--- src/rtl/pipe_reg_hs_pkg.sv ---
// Shared parameters and sizing helpers for the pipe_reg_hs pipeline register.
// Latency: n/a (declarations only).
// Backpressure: n/a. Skid entry enabled by defining PIPE_REG_SKID_EN (off by default):
//   `define PIPE_REG_SKID_EN
package pipe_reg_hs_pkg;

  localparam int DW_DEFAULT = 32;

`ifdef PIPE_REG_SKID_EN
  localparam bit SKID_EN = 1'b1;
`else
  localparam bit SKID_EN = 1'b0;
`endif

  // Number of words the block can hold: one per stage plus the skid entry.
  function automatic int capacity(input int depth);
    return depth + (SKID_EN ? 1 : 0);
  endfunction

  // Width of the occupancy counter; DEPTH+2 covers the skid build too.
  function automatic int occ_width(input int depth);
    return $clog2(depth + 2);
  endfunction

endpackage

--- src/rtl/pipe_reg_hs_if.sv ---
// Upstream/downstream handshake bundle for pipe_reg_hs.
// Latency: n/a (wires only).
// Backpressure: carries in_ready_o upstream and out_ready_i from downstream.
interface pipe_reg_hs_if #(
  parameter int DW = 32,
  parameter int OW = 2
);
  logic          in_valid_i;
  logic          in_ready_o;
  logic [DW-1:0] in_data_i;
  logic          out_valid_o;
  logic          out_ready_i;
  logic [DW-1:0] out_data_o;
  logic [OW-1:0] occ_o;

  // Side that feeds words in and consumes them at the far end.
  modport master (
    output in_valid_i, in_data_i, out_ready_i,
    input  in_ready_o, out_valid_o, out_data_o, occ_o
  );

  // The pipeline register itself.
  modport slave (
    input  in_valid_i, in_data_i, out_ready_i,
    output in_ready_o, out_valid_o, out_data_o, occ_o
  );
endinterface

--- src/rtl/pipe_reg_hs_stage.sv ---
// One pipeline stage: valid bit plus data word with load, flush and reset.
// Latency: 1 cycle from load to q/v.
// Backpressure: none locally; the parent drives load from its advance chain.
module pipe_reg_hs_stage #(
  parameter int DW = 32
) (
  input  logic          clk_i,
  input  logic          rst_i,
  input  logic          flush_i,
  input  logic          load,
  input  logic [DW-1:0] din,
  input  logic          vin,
  input  logic [DW-1:0] rst_val,
  output logic [DW-1:0] q,
  output logic          v
);

  // Valid follows the loaded source; data only moves when a real word lands.
  always_ff @(posedge clk_i) begin
    if (rst_i) begin
      v <= 1'b0;
      q <= rst_val;
    end else begin
      if (flush_i) begin
        v <= 1'b0;
      end else if (load) begin
        v <= vin;
      end
      if (load && vin && !flush_i) begin
        q <= din;
      end
    end
  end

endmodule

--- src/rtl/pipe_reg_hs.sv ---
// DEPTH-stage valid/ready pipeline register with flush, bubble collapse, optional skid (PIPE_REG_SKID_EN).
// Latency: DEPTH cycles from accept to out_valid_o when unstalled, 1 word/cycle throughput.
// Backpressure: in_ready_o combinational from out_ready_i; with skid it is registered only.
module pipe_reg_hs
  import pipe_reg_hs_pkg::*;
#(
  parameter int            DW      = DW_DEFAULT,
  parameter int            DEPTH   = 1,
  parameter logic [DW-1:0] RST_VAL = '0
) (
  input  logic clk_i,
  input  logic rst_i,
  input  logic flush_i,
  pipe_reg_hs_if.slave bus
);

  localparam int OW  = occ_width(DEPTH);
  localparam int CAP = capacity(DEPTH);

  logic [DEPTH-1:0] v;
  logic [DEPTH-1:0] adv;
  logic [DEPTH-1:0] load;
  logic [DW-1:0]    q [DEPTH];
  logic [DW-1:0]    stg_din [DEPTH];
  logic [DEPTH-1:0] stg_vin;
  logic [DW-1:0]    s0_din;
  logic             s0_vin;
  logic             in_ready;
  logic             in_xfer;
  logic             out_xfer;
  logic [OW-1:0]    occ;

  // A stage's word leaves when the output drains or any stage ahead of it is empty;
  // a stage takes new data when it is empty or its own word is leaving.
  always_comb begin
    for (int k = 0; k < DEPTH; k++) begin
      adv[k] = bus.out_ready_i;
      for (int j = k + 1; j < DEPTH; j++) begin
        if (!v[j]) adv[k] = 1'b1;
      end
      load[k] = !v[k] | adv[k];
    end
  end

  // Stage 0 is fed from the input side, every other stage from its predecessor.
  always_comb begin
    stg_din[0] = s0_din;
    stg_vin[0] = s0_vin;
    for (int k = 1; k < DEPTH; k++) begin
      stg_din[k] = q[k-1];
      stg_vin[k] = v[k-1];
    end
  end

  for (genvar k = 0; k < DEPTH; k++) begin : g_stage
    pipe_reg_hs_stage #(.DW(DW)) u_stage (
      .clk_i   (clk_i),
      .rst_i   (rst_i),
      .flush_i (flush_i),
      .load    (load[k]),
      .din     (stg_din[k]),
      .vin     (stg_vin[k]),
      .rst_val (RST_VAL),
      .q       (q[k]),
      .v       (v[k])
    );
  end

  assign in_xfer  = bus.in_valid_i & in_ready;
  assign out_xfer = v[DEPTH-1] & bus.out_ready_i;

`ifdef PIPE_REG_SKID_EN
  logic          skid_v;
  logic [DW-1:0] skid_q;

  // Ready depends only on the skid flop, so out_ready_i never reaches in_ready_o.
  assign in_ready = !skid_v & !flush_i;
  assign s0_din   = skid_v ? skid_q : bus.in_data_i;
  assign s0_vin   = skid_v | in_xfer;

  // Park an accepted word when stage 0 is blocked; release it when stage 0 loads.
  always_ff @(posedge clk_i) begin
    if (rst_i) begin
      skid_v <= 1'b0;
      skid_q <= RST_VAL;
    end else if (flush_i) begin
      skid_v <= 1'b0;
    end else if (skid_v) begin
      if (load[0]) skid_v <= 1'b0;
    end else if (in_xfer && !load[0]) begin
      skid_v <= 1'b1;
      skid_q <= bus.in_data_i;
    end
  end
`else
  assign in_ready = load[0] & !flush_i;
  assign s0_din   = bus.in_data_i;
  assign s0_vin   = in_xfer;
`endif

  // Occupancy tracks accepted minus delivered words; flush and reset empty it.
  always_ff @(posedge clk_i) begin
    if (rst_i || flush_i) begin
      occ <= '0;
    end else begin
      case ({in_xfer, out_xfer})
        2'b10:   occ <= occ + 1'b1;
        2'b01:   occ <= occ - 1'b1;
        default: occ <= occ;
      endcase
    end
  end

  assign bus.in_ready_o  = in_ready;
  assign bus.out_valid_o = v[DEPTH-1];
  assign bus.out_data_o  = q[DEPTH-1];
  assign bus.occ_o       = occ;

  a_in_stable: assert property (@(posedge clk_i) disable iff (rst_i)
    (bus.in_valid_i && !in_ready) ##1 bus.in_valid_i |-> $stable(bus.in_data_i));

  a_out_hold: assert property (@(posedge clk_i) disable iff (rst_i)
    (v[DEPTH-1] && !bus.out_ready_i && !flush_i) |=> v[DEPTH-1]);

  a_occ_cap: assert property (@(posedge clk_i) int'(occ) <= CAP);

endmodule

--- src/flat_wrapper.sv ---
// flat-port wrapper written by rule: the top's interface ports become plain ports
module pipe_reg_hs_flat import pipe_reg_hs_pkg::*;
#(
  parameter int            DW      = DW_DEFAULT,
  parameter int            DEPTH   = 1,
  parameter logic [DW-1:0] RST_VAL = '0
)
  (clk_i, rst_i, flush_i, bus_in_valid_i, bus_in_data_i, bus_out_ready_i, bus_in_ready_o, bus_out_valid_o, bus_out_data_o, bus_occ_o);
  pipe_reg_hs_if #(.DW(DW), .OW((occ_width(DEPTH)))) bus_i ();
  input  logic clk_i;
  input  logic rst_i;
  input  logic flush_i;
  input wire logic [$bits(bus_i.in_valid_i)-1:0] bus_in_valid_i;
  input wire logic [$bits(bus_i.in_data_i)-1:0] bus_in_data_i;
  input wire logic [$bits(bus_i.out_ready_i)-1:0] bus_out_ready_i;
  output wire logic [$bits(bus_i.in_ready_o)-1:0] bus_in_ready_o;
  output wire logic [$bits(bus_i.out_valid_o)-1:0] bus_out_valid_o;
  output wire logic [$bits(bus_i.out_data_o)-1:0] bus_out_data_o;
  output wire logic [$bits(bus_i.occ_o)-1:0] bus_occ_o;
  assign bus_i.in_valid_i = bus_in_valid_i;
  assign bus_i.in_data_i = bus_in_data_i;
  assign bus_i.out_ready_i = bus_out_ready_i;
  assign bus_in_ready_o = bus_i.in_ready_o;
  assign bus_out_valid_o = bus_i.out_valid_o;
  assign bus_out_data_o = bus_i.out_data_o;
  assign bus_occ_o = bus_i.occ_o;
  pipe_reg_hs #(.DW(DW), .DEPTH(DEPTH), .RST_VAL(RST_VAL)) u_core (.clk_i(clk_i), .rst_i(rst_i), .flush_i(flush_i), .bus(bus_i));
endmodule
--- config.mk ---
export PLATFORM = asap7
export DESIGN_NAME = pipe_reg_hs_flat
export DESIGN_NICKNAME = d
export VERILOG_FILES = /design/src/rtl/pipe_reg_hs_pkg.sv /design/src/rtl/pipe_reg_hs_if.sv /design/src/rtl/pipe_reg_hs_stage.sv /design/src/rtl/pipe_reg_hs.sv /design/src/flat_wrapper.sv
export SDC_FILE = /design/constraint.sdc
export NUM_CORES = 1
export LEC_CHECK = 0
export BUFFER_PORTS_ARGS = -buffer_cell BUFx3_ASAP7_75t_R
export CAP_MARGIN = 15
export CORE_ASPECT_RATIO = 1.2
export CORE_MARGIN = 1
export CORE_UTILIZATION = 49
export CORNER = BC
export CTS_BUF_LIST = BUFx4_ASAP7_75t_R
export DETAILED_ROUTE_END_ITERATION = 8
export PLACE_DENSITY = 0.84
export SYNTH_ARGS = -nofsm -noshare
export SYNTH_HDL_FRONTEND = slang
export SYNTH_SLANG_ARGS = --single-unit
--- constraint.sdc ---
# times in ps, capacitances in fF
create_clock -name clk_i -period 170 [get_ports clk_i]
set_input_delay 8.5 -clock clk_i [delete_from_list [all_inputs] [get_ports clk_i]]
set_output_delay 8.5 -clock clk_i [all_outputs]
set_load 2 [all_outputs]
==> flow_summary_export.csv, run 1 <==
group,metric,value,unit
outcome,outcome,"complete, no violations",
placement,dp_hpwl,323,um
route,drt_wl_total,529,um
timing,layout_min_cycle_time,165,ps
clock_tree,cts_buffers,5,
synth,syn_inst,164,
synth,synth_area,21.7,um2
timing,worst_slew_pin_slew,68.1,ps
route,wire_per_inst,1.47,um
timing,timing.final.crit_share,96.9,%
timing,hold_viol_final,0,
hold_path,worstHoldPathType,"in -> reg",
finish,layout_commonest_cell,"BUFx3",
grt,grt_pass1_wl,855,um
worst_setup_path,crit_chain,"NOR2x2, OR3x2, BUFx6f, NAND2x1, OA211x2",
synth,synth_comb_area_leader,"compound AO/OA/AOI/OAI gates",
worst_setup_path,rr_startpoint,"u_core.g_stage[0].u_stage.v",
finish,drive_gt1_share,62.5,%
worst_setup_path,required,202,ps
timing,final-max-slew-violation-count,0,
worst_setup_path,crit_fanout,24,
power_and_ir_drop,pwr-share-clk,24.6,%
worst_setup_path,reg2regPathDepth,5,
timing,rsz0062_at_grt,"false",
die,die-area,75.0,um2
placement,gp_congestion,0.511,
timing,fin_tns_setup,0,ps
die,start_util,51.5,%
route,m4_length,45,um
power_and_ir_drop,ir_drop,5.40,mV
die,fp-row-count,26,
worst_setup_path,slowest_delay,48,ps
route,via_per_inst,5.40,
synth,synthFlopType,"DFFHQNx1",
synth,yosysUniqueCellTypes,19,
power_and_ir_drop,seq_power_share,49.6,%
synth,synth_compound_area_share,20.8,%
grt,grt_overflow_total,0,
synth,synthSimpleGateAreaFrac,17.2,%
clock_tree,cts_root_buffer,"BUFx4",
grt,grt_max_degree,26,
synth,ys_ff_latch,35,
route,ant_nets,0,
worst_setup_path,cp_slowest_cell,"DFFHQNx1",
worst_setup_path,startpoint_type,"register",
finish,final_cell_mix,"BUFx3, BUFx2, INVx1",
die,die_h,9.29,um
synth,avgSynthCellArea,0.132,um2
route,drtPass1Iterations,2,
route,drt_iter0_markers,56,
synth,syn_nets,201,
clock_tree,clk_path_buf_depth,2,
finish,finalNetCount,344,
power_and_ir_drop,combPwrFrac,25.8,%
worst_setup_path,startpoint,"u_core.g_stage[0].u_stage.v",
clock_tree,cts_htree_levels,2,
timing,slew_headroom,78.7,%
route,dr_total_vias,1940,
clock_tree,cts_resized,0,
placement,io_buffers,72,
worst_setup_path,reg2reg_to,"u_core.g_stage[0].u_stage.q[1]",
route,m3_length,269,um
route,route.detailed.drc,0,
synth,async_reset_ff_share,0,%
worst_setup_path,worstSetupEndpoint,"u_core.g_stage[0].u_stage.q[1]",
timing,fmax,6.07,GHz
die,die_x,8.07,um
flow_run,cap_violations,0,
clock_tree,tritoncts,"built",
finish,finish.utilization,81.3,%
power_and_ir_drop,p_int,0.522,mW
worst_setup_path,end_kind,"register",
clock_tree,insertion_delay,40,ps
worst_setup_path,crit_type,"reg -> reg",
power_and_ir_drop,powerDensity,20700,nW/um2
grt,grt_pass1_vias,1941,
route,wl_m2,184,um
worst_setup_path,crit_arrival,197,ps
die,core,42.1,um2
clock_tree,cts_setup_buffers,0,
die,pin_count,73,
power_and_ir_drop,p_sw,0.187,mW
finish,syn_to_final_growth,57.8,%
worst_setup_path,rrSetupSlack,5,ps
clock_tree,cts.sinks,35,
finish,antennaDiodeCount,0,
timing,finClkSkew,2.26,ps
synth,synthAdderAreaFrac,0,%
synth,synth_xor_area_share,0,%
timing,setup_viol,0,
grt,track_usage,8.94,%
clock_tree,path_clk_slew,16,ps
power_and_ir_drop,leakage,21.2,nW
hold_path,min_from,"bus_out_ready_i",
synth,yosysSeqAreaShare,47.1,%
power_and_ir_drop,p_sw_share,26.4,%
synth,ys_warn_count,1,
flip-flops by register name (all words and copies together), names as in the netlist:
register,flops
u_core.g_stage.u_stage.q,32
u_core.bus.occ_o,2
u_core.g_stage.u_stage.v,1
synthesized netlist by cell type, drive strengths merged, types with 2 or more instances:
master | number | area [um2]
AO21 | 2 | 0.175
BUF | 11 | 1.57
OR3 | 2 | 0.175
DFFHQN | 35 | 10.2
INV | 38 | 1.66
NOR2 | 3 | 0.321
OA21 | 3 | 0.306
NAND2 | 32 | 2.80
OA211 | 32 | 3.73
worst max-delay path: cells and delay by family, from the launching register on:
| family | cells | cell delay, ps |
|---|---|---|
| compound gates | 1 | 20 |
| flops | 1 | 48 |
| simple gates | 3 | 59 |
| buf+inv | 1 | 21 |
area by class of cell:
type                    count  area (um2)
repair buffers            147        12.0
fillers                   178        7.86
multi-input cells          80        8.25
well taps                  52        1.52
clock buffers               5       0.510
flip-flops and latches     35        10.2
clock inverters             2       0.117
inverters                  38        1.66
logic make-up after synthesis:
kind of cell,count (synthesis)
flip-flops,35
buffers and inverters,49
AND/OR/NAND/NOR,41
AO/OA/AOI/OAI,39
power groups by stage:
stage	combinational [mW]	clock (mW)	sequential, mW
6_report	0.183	0.175	0.351
2_1_floorplan	0.0898	0	0.360
4_1_cts	0.181	0.176	0.351
3_3_place_gp	0.144	0	0.361
5_1_grt	0.190	0.185	0.352
3_5_place_dp	0.145	0	0.361
metal layers:
metal | GRT usage [%] | vias up | part of all wire [%]
M7 | 0 | - | 0
M6 | 0 | 0 | 0
M5 | 3.38 | 0 | 5.7
M4 | 4.15 | 42 | 8.5
M3 | 19.0 | 125 | 51
M2 | 17.0 | 968 | 35
M1 | - | 805 | -
timing repair:
item | in CTS | in global routing
hold buffers | 69 | 1
hold endpoints to repair | 35 | 1
endpoints found under the setup margin | 0 | 0
worst min path at each step:
stage	to	cells past startpoint	slack [ps]
2_1_floorplan	u_core.g_stage[0].u_stage.v	1	14
3_3_place_gp	u_core.g_stage[0].u_stage.v	2	27
3_5_place_dp	u_core.g_stage[0].u_stage.v	2	27
4_1_cts	u_core.g_stage[0].u_stage.q[27]	3	0.2
5_1_grt	u_core.g_stage[0].u_stage.v	4	3
6_report	u_core.g_stage[0].u_stage.v	4	4
metrics by stage:
stage / hold WS [ps] / area, um2 / instances / setup slack [ps] / power, mW
detailed placement: 26.9 / 28.5 / 282 / 7.91 / 0.506
CTS: 0.162 / 34.1 / 358 / 11.1 / 0.708
finish: 3.84 / 34.2 / 359 / 5.20 / 0.709
global route: 3.50 / 34.2 / 359 / 3.74 / 0.727
global placement: 26.8 / 28.5 / 282 / 10.1 / 0.505
floorplan: 14.1 / 21.7 / 164 / 11.5 / 0.450
No activity file was read; power rests on OpenSTA's default activity.
==> run 2: changes to the inputs <==
- CORE_UTILIZATION: 49 -> 48
- CTS_BUF_LIST: BUFx4_ASAP7_75t_R -> BUFx16f_ASAP7_75t_R
- CTS_CLUSTER_DIAMETER: default -> 8
- PLACE_DENSITY: 0.84 -> 0.83
- REMOVE_ABC_BUFFERS: default -> 1
==> run 2 against run 1 <==
Compared with the run above: setup slack improved by 0.83 ps; largest cell class is now registers; sequential cell count did not move; combinational power shrank 10%; core utilization decreased by 4.7 points; clock skew fell by 0.66 ps; register-to-register slack is essentially flat; via count shrank 10%.
==> flow_summary_export.csv, run 2 (same netlist as run 1, synthesis figures left out) <==
group,metric,value,unit
placement,dp_hpwl,317,um
timing,worst_slew_pin_slew,60.4,ps
route,drtPass1Iterations,4,
die,pin_count,73,
route,drt_wl_total,443,um
worst_setup_path,required,190,ps
timing,fmax,6.10,GHz
die,core,42.8,um2
worst_setup_path,end_kind,"register",
finish,drive_gt1_share,57.0,%
finish,largest_reg_flops,32,
finish,nFillCells,226,
finish,layout_commonest_cell,"BUFx3",
worst_setup_path,slowest_delay,46,ps
power_and_ir_drop,p_int,0.711,mW
clock_tree,cts_root_buffer,"BUFx16f",
power_and_ir_drop,total_power,0.920,mW
clock_tree,insertion_delay,30,ps
route,via_per_inst,5.41,
worst_setup_path,crit_arrival,184,ps
worst_setup_path,crit_chain,"NOR2x2, OR3x2, BUFx10, NAND2x1, OA211x2",
route,m4_length,32,um
grt,grt_max_degree,39,
timing,setup_viol,0,
route,m3_length,219,um
die,die-area,76.2,um2
timing,fin_tns_setup,0,ps
die,start_util,50.6,%
worst_setup_path,crit_type,"reg -> reg",
finish,finish.utilization,76.6,%
worst_setup_path,crit_family,"simple AND/OR/NAND/NOR gates",
power_and_ir_drop,ir_drop,8.97,mV
outcome,outcome,"complete, no violations",
grt,track_usage,7.82,%
timing,slew_headroom,81.1,%
flow_run,cap_violations,0,
route,route.detailed.drc,0,
grt,grt_overflow_total,0,
worst_setup_path,cp_slowest_cell,"DFFHQNx1",
finish,finalNetCount,306,
die,die_h,9.36,um
power_and_ir_drop,p_sw,0.209,mW
timing,layout_min_cycle_time,164,ps
clock_tree,path_clk_slew,8,ps
finish,final_cell_mix,"BUFx3, INVx1, DFFHQNx1",
grt,grt_pass1_wl,756,um
die,die_x,8.14,um
worst_setup_path,startpoint_type,"register",
timing,hold_viol_final,0,
route,drt_iter0_markers,43,
route,wire_per_inst,1.38,um
grt,grt_pass1_vias,1800,
hold_path,worstHoldPathType,"in -> reg",
finish,syn_to_final_growth,51.3,%
timing,final-max-slew-violation-count,0,
die,fp-row-count,26,
clock_tree,cts_buffers,5,
power_and_ir_drop,powerDensity,28000,nW/um2
route,dr_total_vias,1742,
finish,antennaDiodeCount,0,
worst_setup_path,crit_fanout,30,
route,wl_m2,142,um
power_and_ir_drop,p_sw_share,22.7,%
clock_tree,clk_path_buf_depth,2,
route,ant_nets,0,
timing,rsz0062_at_grt,"false",
power_and_ir_drop,pwr-share-clk,43.6,%
timing,whs,1.96,ps
timing,timing.final.crit_share,96.5,%
route,dr.max_layer_used,"M5",
clock_tree,cts.sinks,35,
worst_setup_path,critPathBufInv,1,
timing,finClkSkew,1.60,ps
power_and_ir_drop,seq_power_share,38.6,%
placement,io_buffers,72,
power_and_ir_drop,leakage,21.1,nW
placement,gp_congestion,0.517,
finish,top_register,"u_core.g_stage.u_stage.q",
power_and_ir_drop,combPwrFrac,17.8,%
clock_tree,tritoncts,"built",
clock_tree,cts_htree_levels,2,
==> run 2: worst paths after layout <==
kind / startpoint / end / slack, ps / cells after the start
worst max-delay path: u_core.g_stage[0].u_stage.v / u_core.g_stage[0].u_stage.q[25] / 6 / 5
worst min-delay path: rst_i / u_core.g_stage[0].u_stage.v / 2 / 3
worst max register to register: u_core.g_stage[0].u_stage.v / u_core.g_stage[0].u_stage.q[25] / 6 / 5
worst min register to register: u_core.g_stage[0].u_stage.q[4] / u_core.g_stage[0].u_stage.q[4] / 57 / 2
==> run 2: through the flow <==
step / instances / setup slack (ps) / instance area [um2]
after floorplan: 153 / -116 / 20.1
after global placement: 280 / 7.19 / 28.4
after detailed placement: 280 / 3.90 / 28.4
after CTS: 321 / 6.02 / 32.5
after global routing: 322 / 0.618 / 32.8
final: 322 / 6.03 / 32.8
==> run 2: final cells by class <==
| class | instances | area [um2] | area share [%] |
|---|---|---|---|
| clock buffers | 5 | 1.60 | 4.89 |
| clock inverters | 3 | 0.160 | 0.489 |
| inverters | 38 | 1.66 | 5.07 |
| multi-input cells | 80 | 8.25 | 25.2 |
| flip-flops and latches | 35 | 10.2 | 31.1 |
| well taps | 52 | 1.52 | 4.62 |
| repair buffers | 109 | 9.40 | 28.7 |
==> run 2: tightest hold or removal path: cells and delay by family <==
family / cells / cell delay [ps]
AOI/OAI and AO/OA: 1 / 13
buffers and inverters: 1 / 11
and+or+nand+nor: 1 / 10
==> run 2: per-layer routing <==
metal  track usage (%)  up-vias
M1                   -      730
M4                2.82       49
M6                   0        0
M3                15.9      109
M7                   0        -
M5                5.69        0
M2                14.0      854
==> run 2: timing repair <==
action	in CTS	in global routing
endpoints found under the hold margin	33	0
hold buffers	33	0
setup buffers	0	1
endpoints found under the setup margin	0	11
gates resized for setup	0	3
==> run 2: power by group through the flow <==
stage	logic (mW)	clock network, mW	registers (mW)
after floorplan	0.0855	0	0.360
after global placement	0.143	0	0.361
after detailed placement	0.144	0	0.361
after CTS	0.162	0.405	0.355
after global routing	0.172	0.413	0.356
final	0.164	0.401	0.355
==> run 3: changes to the inputs <==
- ABC_AREA: default -> 1
- CORE_UTILIZATION: 48 -> 49
==> run 3 against run 2 <==
Compared with the run above: clock skew shrank 0.32 ps; maximum frequency rose by 5.9%; wire length fell by 8.4%; global-route usage decreased by 1.0 points; count of clock-buffer cells in the layout unchanged; critical endpoint is now u_core.g_stage[0].u_stage.q[29]; largest power group unchanged; highest routed layer unchanged.
==> flow_summary_export.csv, run 3 <==
group,metric,value,unit
timing,final-max-slew-violation-count,0,
timing,rsz0062_at_grt,"false",
timing,hold_viol_final,0,
synth,synth.most_common_cell,"INVx1",
grt,use_m2,12.9,%
timing,finClkSkew,1.28,ps
die,core,47.8,um2
worst_setup_path,critPathBufInv,1,
placement,post-place-cells,325,
grt,grt_pass1_vias,1755,
worst_setup_path,crit_family,"flip-flops",
clock_tree,cts_resized,0,
die,die_x,8.39,um
power_and_ir_drop,ir_drop,7.27,mV
finish,finalNetCount,314,
finish,largest_reg_flops,32,
hold_path,worstHoldPathType,"in -> reg",
worst_setup_path,reg2reg_to,"u_core.g_stage[0].u_stage.q[29]",
clock_tree,tritoncts,"built",
flow_run,cap_violations,0,
route,drt_wl_total,406,um
clock_tree,cts_buffers,5,
grt,track_usage,6.78,%
die,die-area,81.2,um2
outcome,outcome,"complete, no violations",
worst_setup_path,slowest_delay,43,ps
die,start_util,50.3,%
finish,final_cell_area,33.2,um2
timing,setup_viol,0,
route,via_per_inst,4.96,
finish,final_cells,332,
finish,final_cell_mix,"BUFx3, INVx1, DFFHQNx1",
grt,busiest_layer,"M2",
power_and_ir_drop,powerDensity,26200,nW/um2
synth,syn_inst,202,
finish,seqCellArea,10.2,um2
synth,ys_ff_latch,35,
placement,gp_congestion,0.497,
route,route.detailed.drc,0,
placement,dp_hpwl,327,um
synth,ys_warn_count,1,
clock_tree,clk_path_buf_depth,2,
worst_setup_path,startpoint_type,"register",
synth,synth_top_area_share,42.5,%
synth,synthFlopType,"DFFHQNx1",
worst_setup_path,crit_type,"reg -> reg",
route,wl_m2,144,um
finish,syn_to_final_growth,38.0,%
finish,top_register,"u_core.g_stage.u_stage.q",
synth,yosysSeqAreaShare,42.5,%
finish,layout_commonest_cell,"BUFx3",
route,m3_length,171,um
finish,drive_gt1_share,54.3,%
route,ant_nets,0,
worst_setup_path,rrSetupSlack,15,ps
worst_setup_path,required,195,ps
route,m4_length,49,um
clock_tree,cts.sinks,35,
die,die_h,9.67,um
synth,avgSynthCellArea,0.119,um2
worst_setup_path,crit_arrival,180,ps
timing,layout_min_cycle_time,155,ps
synth,yosysUniqueCellTypes,18,
clock_tree,insertion_delay,30,ps
worst_setup_path,worstSetupEndpoint,"u_core.g_stage[0].u_stage.q[29]",
grt,use_m3,12.1,%
finish,nFillCells,253,
synth,synth_area,24.0,um2
worst_setup_path,cp_slowest_cell,"DFFHQNx1",
worst_setup_path,cp.depth,5,
grt,grt_max_degree,37,
synth,yosys-top-cells-area,"DFFHQNx1, OA21x2, NOR2x1, AND2x2, INVx1",
finish,multi_input_area,10.8,um2
grt,grt_overflow_total,0,
route,wire_per_inst,1.22,um
power_and_ir_drop,leakage,22.4,nW
route,dr_total_vias,1647,
worst_setup_path,reg2regPathDepth,5,
grt,grt_pass1_wl,683,um
placement,io_buffers,72,
worst_setup_path,end_kind,"register",
clock_tree,cts_root_buffer,"BUFx16f",
timing,fmax,6.46,GHz
worst_setup_path,crit_chain,"OAI21x1, NOR2x2, BUFx6f, AND2x2, OA21x2",
placement,place_area,31.4,um2
timing,whs,0.171,ps
worst_setup_path,startpoint,"u_core.g_stage[0].u_stage.v",
die,fp-row-count,28,
timing,worst_slew_pin_slew,44.5,ps
worst_setup_path,rr_startpoint,"u_core.g_stage[0].u_stage.v",
synth,async_reset_ff_share,0,%
synth,synth_common_cells,"INVx1, DFFHQNx1, NOR2x1",
finish,antennaDiodeCount,0,
clock_tree,cts_htree_levels,2,
worst_setup_path,crit_fanout,36,
synth,yosysTopAreaCell,"DFFHQNx1",
timing,slew_headroom,86.1,%
clock_tree,path_clk_slew,8,ps
die,pin_count,73,
grt,use_m4,4.57,%
route,drt_iter0_markers,33,
timing,timing.final.crit_share,91.1,%
route,drtPass1Iterations,2,
## run 3: changes by cell type in the layout (fill, tap and decap cells not counted), sizes merged, moves of 2 or more
cell and delta:
NOR2 +31, NAND2 -28, OR3 -2, OA211 -32, OAI21 +3, BUF -31
OA21 +29, AND2 +30, INV +4, AOI21 +2
## run 3: what timing repair did
item,in CTS,in global routing
hold endpoints to repair,1,0
setup buffers,0,0
hold buffers,1,0
## run 3: metal layers
layer  share of wire [%]  vias up
M1                     -      741
M2                    35      763
M3                    42       99
M4                    12       44
M5                    10        0
M6                     0        0
M7                     0        -
## run 3: power breakdown
group	leakage [nW]	internal, mW	switching, mW
Combinational	15.0	0.0769	0.0565
Clock	1.65	0.268	0.122
Sequential	5.72	0.333	0.0108
Total	22.4	0.678	0.190
## run 3: cell type report
class / instances / area share [%]
multi-input cells: 113 / 32.6
well taps: 56 / 4.93
clock inverters: 1 / 0.132
flip-flops and latches: 35 / 30.8
inverters: 44 / 5.85
repair buffers: 78 / 20.9
clock buffers: 5 / 4.84
## run 3: tightest hold or removal path, stage by stage
cell and delay, ps:
BUFx3 10, INVx1 6, AOI21x1 7, OA21x2 11
## run 3: logic make-up after synthesis
kind of cell	share of synthesized area [%]
AOI/OAI and AO/OA	16.9
xor gates and xnor gates	0.667
buffers and inverters	12.8
DFF	42.5
and+or+nand+nor	27.2
## run 3: worst min-delay path by stage
| stage | from | cells after the start | to |
|---|---|---|---|
| final | bus_in_data_i[10] | 4 | u_core.g_stage[0].u_stage.q[10] |
| after global routing | bus_in_data_i[10] | 4 | u_core.g_stage[0].u_stage.q[10] |
| after CTS | bus_in_data_i[10] | 4 | u_core.g_stage[0].u_stage.q[10] |
| after detailed placement | rst_i | 3 | u_core.g_stage[0].u_stage.q[10] |
| after global placement | rst_i | 3 | u_core.g_stage[0].u_stage.q[10] |
| after floorplan | rst_i | 2 | u_core.g_stage[0].u_stage.q[10] |
## run 3: metrics by stage
| step | worst slack, ps | util (%) | total power, mW | setup TNS (ps) |
|---|---|---|---|---|
| 2_1_floorplan | -124 | - | 0.430 | -3777 |
| 3_3_place_gp | 18.5 | 65.8 | 0.483 | 0 |
| 3_5_place_dp | 17.0 | 65.8 | 0.485 | 0 |
| 4_1_cts | 17.7 | 69.4 | 0.873 | 0 |
| 5_1_grt | 9.03 | 69.4 | 0.889 | 0 |
| 6_report | 15.1 | 69.4 | 0.868 | 0 |
